==> src/rtl/pll_lock_ctrl.sv <==
// PLL lock acquisition controller.
// Holds the PLL in reset, waits for a debounced lock, and releases downstream
// logic once lock is stable. It retries on timeout, gives up after a bounded
// number of attempts, and restarts acquisition when lock is lost or on request.
// All outputs are registered. They are computed from the next state, so each
// output changes on the same edge as the state it belongs to.
module pll_lock_ctrl #(
    parameter int RST_CYCLES   = 8,
    parameter int LOCK_TIMEOUT = 256,
    parameter int LOCK_STABLE  = 16,
    parameter int MAX_RETRY    = 3
) (
    input  logic       clk,
    input  logic       reset,
    input  logic       pll_lock,
    input  logic       relock_req,
    output logic       pll_reset,
    output logic       sys_reset_n,
    output logic       ready,
    output logic       fail,
    output logic [3:0] retry_cnt,
    output logic [7:0] lost_cnt
);

    localparam int RW = $clog2(RST_CYCLES + 1);
    localparam int TW = $clog2(LOCK_TIMEOUT + 1);
    localparam int SW = $clog2(LOCK_STABLE + 1);

    localparam logic [RW-1:0] RST_LAST  = RW'(RST_CYCLES - 1);
    localparam logic [TW-1:0] TO_LAST   = TW'(LOCK_TIMEOUT - 1);
    localparam logic [SW-1:0] STB_LAST  = SW'(LOCK_STABLE - 1);
    localparam logic [3:0]    RETRY_MAX = 4'(MAX_RETRY);

    typedef enum logic [2:0] {
        PLL_RST   = 3'd0,
        WAIT_LOCK = 3'd1,
        DEBOUNCE  = 3'd2,
        RUN       = 3'd3,
        FAIL      = 3'd4
    } state_t;

    // Saturating increment for the lock-loss counter.
    function automatic logic [7:0] sat_inc8(input logic [7:0] v);
        logic [7:0] r;
        if (v == 8'hFF) begin
            r = v;
        end else begin
            r = v + 8'd1;
        end
        return r;
    endfunction

    state_t        state_r;
    state_t        state_nxt_s;
    logic          sync1_r;
    logic          lock_s;
    logic [RW-1:0] rst_cnt_r;
    logic [RW-1:0] rst_cnt_nxt_s;
    logic [TW-1:0] to_cnt_r;
    logic [TW-1:0] to_cnt_nxt_s;
    logic [SW-1:0] stb_cnt_r;
    logic [SW-1:0] stb_cnt_nxt_s;
    logic [3:0]    retry_nxt_s;
    logic [7:0]    lost_nxt_s;
    logic          to_fire_s;
    logic          pll_reset_nxt_s;
    logic          sys_reset_n_nxt_s;
    logic          ready_nxt_s;
    logic          fail_nxt_s;

    // Two-flop synchronizer bringing the asynchronous PLL lock into clk.
    always_ff @(posedge clk) begin
        if (reset) begin
            sync1_r <= 1'b0;
            lock_s  <= 1'b0;
        end else begin
            sync1_r <= pll_lock;
            lock_s  <= sync1_r;
        end
    end

    // State, counters and registered outputs.
    always_ff @(posedge clk) begin
        if (reset) begin
            state_r     <= PLL_RST;
            rst_cnt_r   <= {RW{1'b0}};
            to_cnt_r    <= {TW{1'b0}};
            stb_cnt_r   <= {SW{1'b0}};
            retry_cnt   <= 4'd0;
            lost_cnt    <= 8'd0;
            pll_reset   <= 1'b1;
            sys_reset_n <= 1'b0;
            ready       <= 1'b0;
            fail        <= 1'b0;
        end else begin
            state_r     <= state_nxt_s;
            rst_cnt_r   <= rst_cnt_nxt_s;
            to_cnt_r    <= to_cnt_nxt_s;
            stb_cnt_r   <= stb_cnt_nxt_s;
            retry_cnt   <= retry_nxt_s;
            lost_cnt    <= lost_nxt_s;
            pll_reset   <= pll_reset_nxt_s;
            sys_reset_n <= sys_reset_n_nxt_s;
            ready       <= ready_nxt_s;
            fail        <= fail_nxt_s;
        end
    end

    // Next-state, counter updates and output decode.
    always_comb begin
        state_nxt_s   = state_r;
        rst_cnt_nxt_s = rst_cnt_r;
        to_cnt_nxt_s  = to_cnt_r;
        stb_cnt_nxt_s = stb_cnt_r;
        retry_nxt_s   = retry_cnt;
        lost_nxt_s    = lost_cnt;
        to_fire_s     = 1'b0;

        if (relock_req) begin
            state_nxt_s   = PLL_RST;
            rst_cnt_nxt_s = {RW{1'b0}};
            retry_nxt_s   = 4'd0;
        end else begin
            case (state_r)
                PLL_RST: begin
                    if (rst_cnt_r == RST_LAST) begin
                        state_nxt_s   = WAIT_LOCK;
                        rst_cnt_nxt_s = {RW{1'b0}};
                        to_cnt_nxt_s  = {TW{1'b0}};
                    end else begin
                        rst_cnt_nxt_s = rst_cnt_r + RW'(1'b1);
                    end
                end
                WAIT_LOCK: begin
                    if (to_cnt_r == TO_LAST) begin
                        to_fire_s = 1'b1;
                    end else begin
                        to_cnt_nxt_s = to_cnt_r + TW'(1'b1);
                        if (lock_s) begin
                            state_nxt_s   = DEBOUNCE;
                            stb_cnt_nxt_s = {SW{1'b0}};
                        end else begin
                            state_nxt_s = WAIT_LOCK;
                        end
                    end
                end
                DEBOUNCE: begin
                    // A completed debounce beats a timeout on the same edge.
                    if (lock_s && (stb_cnt_r == STB_LAST)) begin
                        state_nxt_s = RUN;
                        retry_nxt_s = 4'd0;
                    end else if (to_cnt_r == TO_LAST) begin
                        to_fire_s = 1'b1;
                    end else begin
                        // The timeout keeps running across a bounce back to WAIT_LOCK.
                        to_cnt_nxt_s = to_cnt_r + TW'(1'b1);
                        if (lock_s) begin
                            stb_cnt_nxt_s = stb_cnt_r + SW'(1'b1);
                        end else begin
                            state_nxt_s = WAIT_LOCK;
                        end
                    end
                end
                RUN: begin
                    if (!lock_s) begin
                        state_nxt_s   = PLL_RST;
                        rst_cnt_nxt_s = {RW{1'b0}};
                        lost_nxt_s    = sat_inc8(lost_cnt);
                    end else begin
                        state_nxt_s = RUN;
                    end
                end
                FAIL: begin
                    state_nxt_s = FAIL;
                end
                default: begin
                    state_nxt_s   = PLL_RST;
                    rst_cnt_nxt_s = {RW{1'b0}};
                end
            endcase

            // Timeout: either give up or start another attempt.
            if (to_fire_s) begin
                if (retry_cnt == RETRY_MAX) begin
                    state_nxt_s = FAIL;
                end else begin
                    state_nxt_s   = PLL_RST;
                    rst_cnt_nxt_s = {RW{1'b0}};
                    retry_nxt_s   = retry_cnt + 4'd1;
                end
            end else begin
                retry_nxt_s = retry_nxt_s;
            end
        end

        pll_reset_nxt_s   = (state_nxt_s == PLL_RST) || (state_nxt_s == FAIL);
        sys_reset_n_nxt_s = (state_nxt_s == RUN);
        ready_nxt_s       = (state_nxt_s == RUN);
        fail_nxt_s        = (state_nxt_s == FAIL);
    end

endmodule

==> config.mk <==
export PLATFORM = ihp-sg13g2
export DESIGN_NAME = pll_lock_ctrl
export DESIGN_NICKNAME = d
export VERILOG_FILES = /design/src/rtl/pll_lock_ctrl.sv
export SDC_FILE = /design/constraint.sdc
export NUM_CORES = 1
export LEC_CHECK = 0
export ABC_AREA = 1
export BUFFER_PORTS_ARGS = -buffer_cell sg13g2_buf_4
export CELL_PAD_IN_SITES_DETAIL_PLACEMENT = 1
export CELL_PAD_IN_SITES_GLOBAL_PLACEMENT = 1
export CORE_MARGIN = 25
export CORE_UTILIZATION = 46
export CTS_CLUSTER_DIAMETER = 150
export CTS_CLUSTER_SIZE = 8
export DETAILED_ROUTE_END_ITERATION = 7
export GPL_ROUTABILITY_DRIVEN = 0
export GPL_TIMING_DRIVEN = 0
export PLACE_DENSITY = 0.91
export SLEW_MARGIN = 25
export SYNTH_ARGS = -nofsm -noshare
export SYNTH_HDL_FRONTEND = slang
export SYNTH_SLANG_ARGS = --single-unit
==> constraint.sdc <==
create_clock -name clk -period 1.5 [get_ports clk]
set_input_delay 0.225 -clock clk [delete_from_list [all_inputs] [get_ports clk]]
set_output_delay 0.225 -clock clk [all_outputs]
set_load 0.05 [all_outputs]
==> results.md, run 1 <==
- CTS max path bufs: 2
- Cells after Synth: between 200 and 300
- WP buf/inv: 3
- Synth unique cells: 23
- Worst-margin pin slew: around 0.25 ns
- # IOs: 20
- Final wirelength: 7.578 mm
- CTS tree: built
- Clock root buffer: buf_4
- Clk slew on worst S/H paths: 0.04 ns
- Family with the most delay on the worst path: simple AND/OR/NAND/NOR gates
- Seq/Total Area, Yosys: 0.4963
- Pint: 0.001571 W
- Total CTS buffers: 9
- WHS Path Cells: 2
- Multi-input logic area: approximately 1700 um2
- Layout net count: 364
- PortBufs: 18
- Reg2Reg Setup Slack: -0.002 ns
- Die H: 139.1 um
- Final setup TNS: -0.001573 ns
- Share of layout cells above drive strength 1: 0.1717
- Antenna violations before repair: 0
- Min cycle time layout: 1.502 ns
- Clock sink count: 37
- Placeable Area: between 7000 and 8000 um2
- FF+latch area: 1816 um2
- Post-DP HPWL: approximately 5.3 mm
- Post-DRT Antenna Nets: 0
- CP most frequent cell: nor2_2
- # hold bufs at CTS: 0
- Syn Area/Cell: 13.83 um2
- Most frequent cells in the layout: tiehi, inv_1, nand2_1, dfrbpq_1, nor2_1
- Fillers: around 570
- Vias in the first global route: 1944
- Worst path cell trace: nand2_2 > nor3_2 > nand3_1 > nor2_2 > nand3_1 > buf_2 > nor2_2 > buf_2 > nor2_2 > inv_2 > nor2_2 > and2_1
- Detailed-route wire length per cell: about 21 um
- CP endpoint kind: register
- Initial Util: 0.4757
- Tap Count: 0
- Pwr/cell area: about 400 nW/um2
- Most common cell after layout, fill and taps aside: tiehi
- Largest net degree at the start of global routing: 9
- Final setup skew: 0.006458 ns
- RSZ-0062 raised after global routing: true
- Hold Vio Cnt, Final: 0
- Total die area: between 15000 and 20000 um2
- Max-slew headroom at the worst pin: 0.8991
- Setup ws final: -0.001573 ns
- Critical Path RT: 1.62 ns
- Max-fanout violation count: 0
- Total number of vias: between 1500 and 2000
- Residual DRC count: 0
- Synth Register Bits: 37
- Crit path kind: register to register
- # rows: 23
- Crit path max fanout: 6
- Synth warn: 1
- Failing checks: negative setup slack
- # setup viols final: 1
- Startpoint Class: register
- Via/cell ratio: 5.324
- 1st-iter DRT viols: slightly above 90
- Sw frac: 0.1510
- Synthesized area: between 3000 and 4000 um2
- Tcrit/Tclk final: 1.001
- Area delta synth->final: 26.92%
- Worst path slowest cell: dfrbpq_2
- P_sw: 0.0002795 W
- Class of the worst hold path: primary input to register
- Gate power share: 0.024
- First drt pass iteration count: 4
- Worst Path Arrival: between 1.5 and 2 ns
- Max incr delay on CP: 0.20 ns
- Levels on crit path: 12
- Worst hold slack: around 0.15 ns
- Worst skew pair latency: 0.23 ns
- Clock power frac: 0.255
- GRT overflow: 0
- Seq pwr share: 0.721
- Status: finished, violations left
- Maximum VDD drop: 2.557 mV
- Ant. Diodes: 0
- Tot GR Track Use: 0.05339
- H-tree depth: 3
- Global-route wire length before repair: 11.75 mm
- Max-slew violations: 0
- Achievable frequency: 666.0 MHz
- Die Width: 139.1 um
- Leakage: 165.9 nW
- R2R cell count: 12
- Maxcap violations: 0
==> cells by family after synthesis <==
family | count (synthesis) | synth area share
DFF | 37 | 0.4963
AOI/OAI and AO/OA | 34 | 0.08543
and+or+nand+nor | 151 | 0.3468
buffers and inverters | 39 | 0.06160
xor gates and xnor gates | 2 | 0.007949
other | 1 | 0.001987
==> layer usage <==
metal   part of all wire  track usage  wire length, um
Metal5                 0            0                0
Metal4             0.033            0              250
Metal3              0.39      0.07462             2969
Metal2              0.57       0.1474             4357
==> power by group through the flow <==
stage	combinational, W	clock [W]	sequential, W
after floorplan	0.0000283	0	0.00135
after global placement	0.0000378	0	0.00135
after detailed placement	0.0000402	0	0.00135
after CTS	0.0000402	0.000488	0.00133
after global routing	0.0000509	0.000532	0.00133
final	0.0000445	0.000472	0.00133
==> Yosys cell counts <==
cell / n / share of area
inv_1: 34 / 0.051
nor3_1: 18 / 0.045
dfrbpq_1: 37 / 0.50
or2_1: 2 / 0.0050
xnor2_1: 2 / 0.0079
nand2_1: 39 / 0.077
nand2b_2: 1 / 0.0040
inv_4: 1 / 0.0030
nand2_2: 6 / 0.018
nor2b_1: 11 / 0.027
and3_1: 1 / 0.0035
nand3_1: 23 / 0.057
nor2_2: 4 / 0.012
tiehi: 1 / 0.0020
o21ai_1: 5 / 0.012
buf_1: 3 / 0.0060
nor3_2: 1 / 0.0045
a22oi_1: 2 / 0.0059
a21oi_1: 27 / 0.067
and2_1: 1 / 0.0025
nand2b_1: 7 / 0.017
inv_2: 1 / 0.0020
nor2_1: 37 / 0.074
==> metrics by stage <==
stage               utilization  std cells  worst slack (ns)  total power [W]  area (um2)
finish                   0.6037        361         -0.001573         0.001851        4636
global route             0.6037        361           -0.1149         0.001916        4636
CTS                      0.5733        338          0.009488         0.001862        4402
detailed placement       0.5466        321           -0.1894         0.001391        4197
global placement         0.5437        318          -0.04155         0.001389        4175
floorplan                     -        300            0.1789         0.001378        3914
==> layout make-up <==
type / instances / area share
inverter: 36 / 0.04462
sequential: 37 / 0.3918
clock buffer: 9 / 0.02818
multi-input combinational: 187 / 0.3597
timing repair buffer: 49 / 0.1096
tie: 37 / 0.05793
clock inverter: 3 / 0.003523
buffer: 3 / 0.004697
==> registers in the layout (all words and copies together) (netlist names) <==
signal and cells:
to_cnt_r 9, lost_cnt 8, stb_cnt_r 5, retry_cnt 4, rst_cnt_r 4, state_r 2
fail 1, lock_s 1, pll_reset 1, ready 1, sync1_r 1
==> path summary, 6_finish.rpt <==
check / start / to
max reg2reg: to_cnt_r[0] / ready
min: pll_lock / sync1_r
max: to_cnt_r[0] / ready
min reg2reg: rst_cnt_r[3] / rst_cnt_r[3]
==> worst reg2reg max path: cells and delay by family, from the launching register on <==
kind	cells	stage delay [ns]
and+or+nand+nor	9	0.89
buffers and inverters	3	0.29
DFF	1	0.20
==> timing repair <==
item | 4_1_cts | 5_1_grt
endpoints found under the setup margin | 23 | 29
setup buffers | 5 | 23
pin swaps | 2 | 11
gates resized for setup | 4 | 17
(Power assumes the default switching activity.)
==> run 2, diff against run 1 <==
--- a/config.mk
+++ b/config.mk
@@ -17,7 +17,9 @@
 export GPL_ROUTABILITY_DRIVEN = 0
 export GPL_TIMING_DRIVEN = 0
 export PLACE_DENSITY = 0.91
+export SKIP_LAST_GASP = 1
 export SLEW_MARGIN = 25
 export SYNTH_ARGS = -nofsm -noshare
 export SYNTH_HDL_FRONTEND = slang
 export SYNTH_SLANG_ARGS = --single-unit
+export TNS_END_PERCENT = 30
==> run 2 against run 1 <==
  * Sequential cell count did not move
  * Critical path type unchanged
  * Clock power is essentially flat
  * The run still ends with negative setup slack unresolved
  * Largest power group unchanged
  * Sequential share of layout area is 0.32 points higher
  * Worst setup slack got worse by 0.0077 ns
  * Count of clock-buffer cells in the layout unchanged
  * Highest routed layer unchanged
  * Register-to-register slack barely moved
  * Hold slack worse by 0.0018 ns
  * Fmax shrank 0.51%
  * Non-clock buffer count shrank 1
  * Global-route usage unchanged
  * Via count grew 1.0%
==> results.md, run 2 (synthesis results as in run 1) <==
- Status: finished, violations left (unchanged)
- Failing checks: negative setup slack (unchanged)
- Worst skew pair latency: 0.23 ns (about the same)
- First drt pass iteration count: 4 (unchanged)
- Seq pwr share: 0.721 (about the same)
- Total number of vias: 1942 (was 1922)
- Residual DRC count: 0 (unchanged)
- Placeable Area: 7679 um2 (unchanged)
- Antenna violations before repair: 0 (unchanged)
- Pre-CTS setup slack: -0.1894 ns (unchanged)
- Crit path max fanout: 6 (unchanged)
- Pwr/cell area: 402.8 nW/um2 (was 399.2 nW/um2)
- Maxcap violations: 0 (unchanged)
- CP most frequent cell: nor2_2 (unchanged)
- # IOs: 20 (unchanged)
- PortBufs: 18 (unchanged)
- CP endpoint kind: register (unchanged)
- Hold Vio Cnt, Final: 0 (unchanged)
- Clock power frac: 0.256 (was 0.255)
- Final setup skew: 0.005672 ns (was 0.006458 ns)
- Worst path cell trace: nand2_2 > nor3_2 > nand3_1 > nor2_2 > nand3_1 > buf_2 > nor2_2 > buf_2 > nor2_2 > buf_1 > a21oi_2 (was nand2_2 > nor3_2 > nand3_1 > nor2_2 > nand3_1 > buf_2 > nor2_2 > buf_2 > nor2_2 > inv_2 > nor2_2 > and2_1)
- # hold bufs at CTS: 0 (unchanged)
- Clk slew on worst S/H paths: 0.04 ns (about the same)
- Max-slew headroom at the worst pin: 0.9120 (was 0.8991)
- Setup ws final: -0.009267 ns (was -0.001573 ns)
- Tap Count: 0 (unchanged)
- Ant. Diodes: 0 (unchanged)
- Clock root buffer: buf_4 (unchanged)
- Total CTS buffers: 9 (unchanged)
- Share of layout cells above drive strength 1: 0.1528 (was 0.1717)
- Global-route wire length before repair: 11.74 mm (was 11.75 mm)
- Placed cell areas: 4197 um2 (unchanged)
- Maximum VDD drop: 3.287 mV (was 2.557 mV)
- # setup viols final: 3 (was 1)
- Startpoint Class: register (unchanged)
- Class of the worst hold path: primary input to register (unchanged)
- Via/cell ratio: 5.394 (was 5.324)
- Clock sink count: 37 (unchanged)
- Max-slew violations: 0 (unchanged)
- Post-DRT Antenna Nets: 0 (unchanged)
- Leakage: 165.2 nW (was 165.9 nW)
- Worst Path Arrival: 1.62 ns (about the same)
- Vias in the first global route: 1943 (was 1944)
- RSZ-0062 raised after global routing: true (unchanged)
- Crit path to: pll_reset (was ready)
- RR Startpoint: to_cnt_r[0] (unchanged)
- FF-to-FF End: pll_reset (was ready)
- Critical Path RT: 1.61 ns (was 1.62 ns)
- CTS max path bufs: 2 (unchanged)
- Reg2Reg Setup Slack: -0.009 ns (was -0.002 ns)
- Detailed-route wire length per cell: 21.51 um (was 20.99 um)
- Worst-margin pin slew: 0.2205 ns (was 0.2531 ns)
- Design area: 4598 um2 (was 4636 um2)
- Min cycle time layout: 1.509 ns (was 1.502 ns)
- Tot GR Track Use: 0.05339 (unchanged)
- R2R cell count: 11 (was 12)
- Worst path slowest cell: dfrbpq_2 (unchanged)
- Family with the most delay on the worst path: simple AND/OR/NAND/NOR gates (unchanged)
- WP buf/inv: 3 (unchanged)
- Top flop regs: to_cnt_r: 9 flops, lost_cnt: 8 flops, stb_cnt_r: 5 flops (unchanged)
- Metal4 routed WL: 239 um (was 250 um)
- Pint: 0.001571 W (about the same)
- Max-fanout violation count: 0 (unchanged)
- # rows: 23 (unchanged)
- Gate power share: 0.024 (about the same)
- Achievable frequency: 662.6 MHz (was 666.0 MHz)
- Sw frac: 0.1518 (was 0.1510)
- Tcrit/Tclk final: 1.006 (was 1.001)
- CTS tree: built (unchanged)
- Layout net count: 363 (was 364)
- Crit path kind: register to register (unchanged)
- Max FFs per register: 9 (unchanged)
- Top reg by flops: to_cnt_r (unchanged)
- Largest net degree at the start of global routing: 9 (unchanged)
- Die Width: 139.1 um (unchanged)
- GRT overflow: 0 (unchanged)
- Fillers: 583 (was 568)
- H-tree depth: 3 (unchanged)
- Worst setup startpoint: to_cnt_r[0] (unchanged)
- Worst hold start: pll_lock (unchanged)
- Metal2 wire length: 4.460 mm (was 4.357 mm)
- Levels on crit path: 11 (was 12)
- Max incr delay on CP: 0.20 ns (about the same)
- Initial Util: 0.4757 (unchanged)
- Total die area: 19350 um2 (unchanged)
- Post-DP HPWL: 5.254 mm (unchanged)
- Area delta synth->final: 25.88% (was 26.92%)
- P_sw: 0.0002811 W (was 0.0002795 W)
- Final wirelength: 7.742 mm (was 7.578 mm)
- Die H: 139.1 um (unchanged)
- 1st-iter DRT viols: 115 (was 93)
- Wire length on Metal3: 3.042 mm (was 2.969 mm)
- Most frequent cells in the layout: inv_1, tiehi, nand2_1 (was tiehi, inv_1, nand2_1, dfrbpq_1, nor2_1)
## run 2: cell types whose count changed in the layout (fill, tap and decap cells not counted), moves of 2 or more
| cell | delta |
|---|---|
| inv_2 | -2 |
| inv_1 | +2 |
| nor2_2 | -2 |
| nor2_1 | +2 |
## run 2: stage by stage
step / hold WS, ns / setup TNS [ns] / instances / power, W / utilization
after floorplan: 0.2464 / 0 / 300 / 0.001378 / -
after global placement: 0.2578 / -0.3620 / 318 / 0.001389 / 0.5437
after detailed placement: 0.2549 / -1.966 / 321 / 0.001391 / 0.5466
after CTS: 0.1445 / -0.01963 / 336 / 0.001862 / 0.5714
after global routing: 0.1265 / -1.864 / 360 / 0.001915 / 0.5988
final: 0.1490 / -0.02483 / 360 / 0.001852 / 0.5988
## run 2: power groups by stage
stage / clock network, W / registers, W / logic, W
2_1_floorplan: 0 / 0.00135 / 0.0000283
3_3_place_gp: 0 / 0.00135 / 0.0000378
3_5_place_dp: 0 / 0.00135 / 0.0000402
4_1_cts: 0.000488 / 0.00133 / 0.0000402
5_1_grt: 0.000532 / 0.00133 / 0.0000503
6_report: 0.000474 / 0.00133 / 0.0000439
## run 2: repair_timing
item | CTS | global route
pin swaps | 1 | 10
setup buffers | 3 | 24
gates resized for setup | 4 | 9
setup endpoints to repair | 23 | 29
## run 2: area by class of cell
type                       instances  area, um2  share of cell area
sequential                        37       1816              0.3950
multi-input combinational        187       1651              0.3591
timing repair buffer              48      489.9              0.1066
tie                               37      268.5             0.05841
inverter                          36      203.2             0.04420
clock buffer                       9      130.6             0.02841
buffer                             3      21.77            0.004736
clock inverter                     3      16.33            0.003552
## run 2: routing by layer
layer   share of wire  global-route usage
Metal5              0                   0
Metal2           0.58              0.1474
Metal4          0.031                   0
Metal3           0.39             0.07462
## run 2: worst min-delay path by stage
stage	slack (ns)	to	depth (start not counted)
floorplan	0.25	lock_s	1
global route	0.13	sync1_r	2
finish	0.15	sync1_r	2
CTS	0.14	sync1_r	2
global placement	0.26	lock_s	1
detailed placement	0.25	lock_s	1
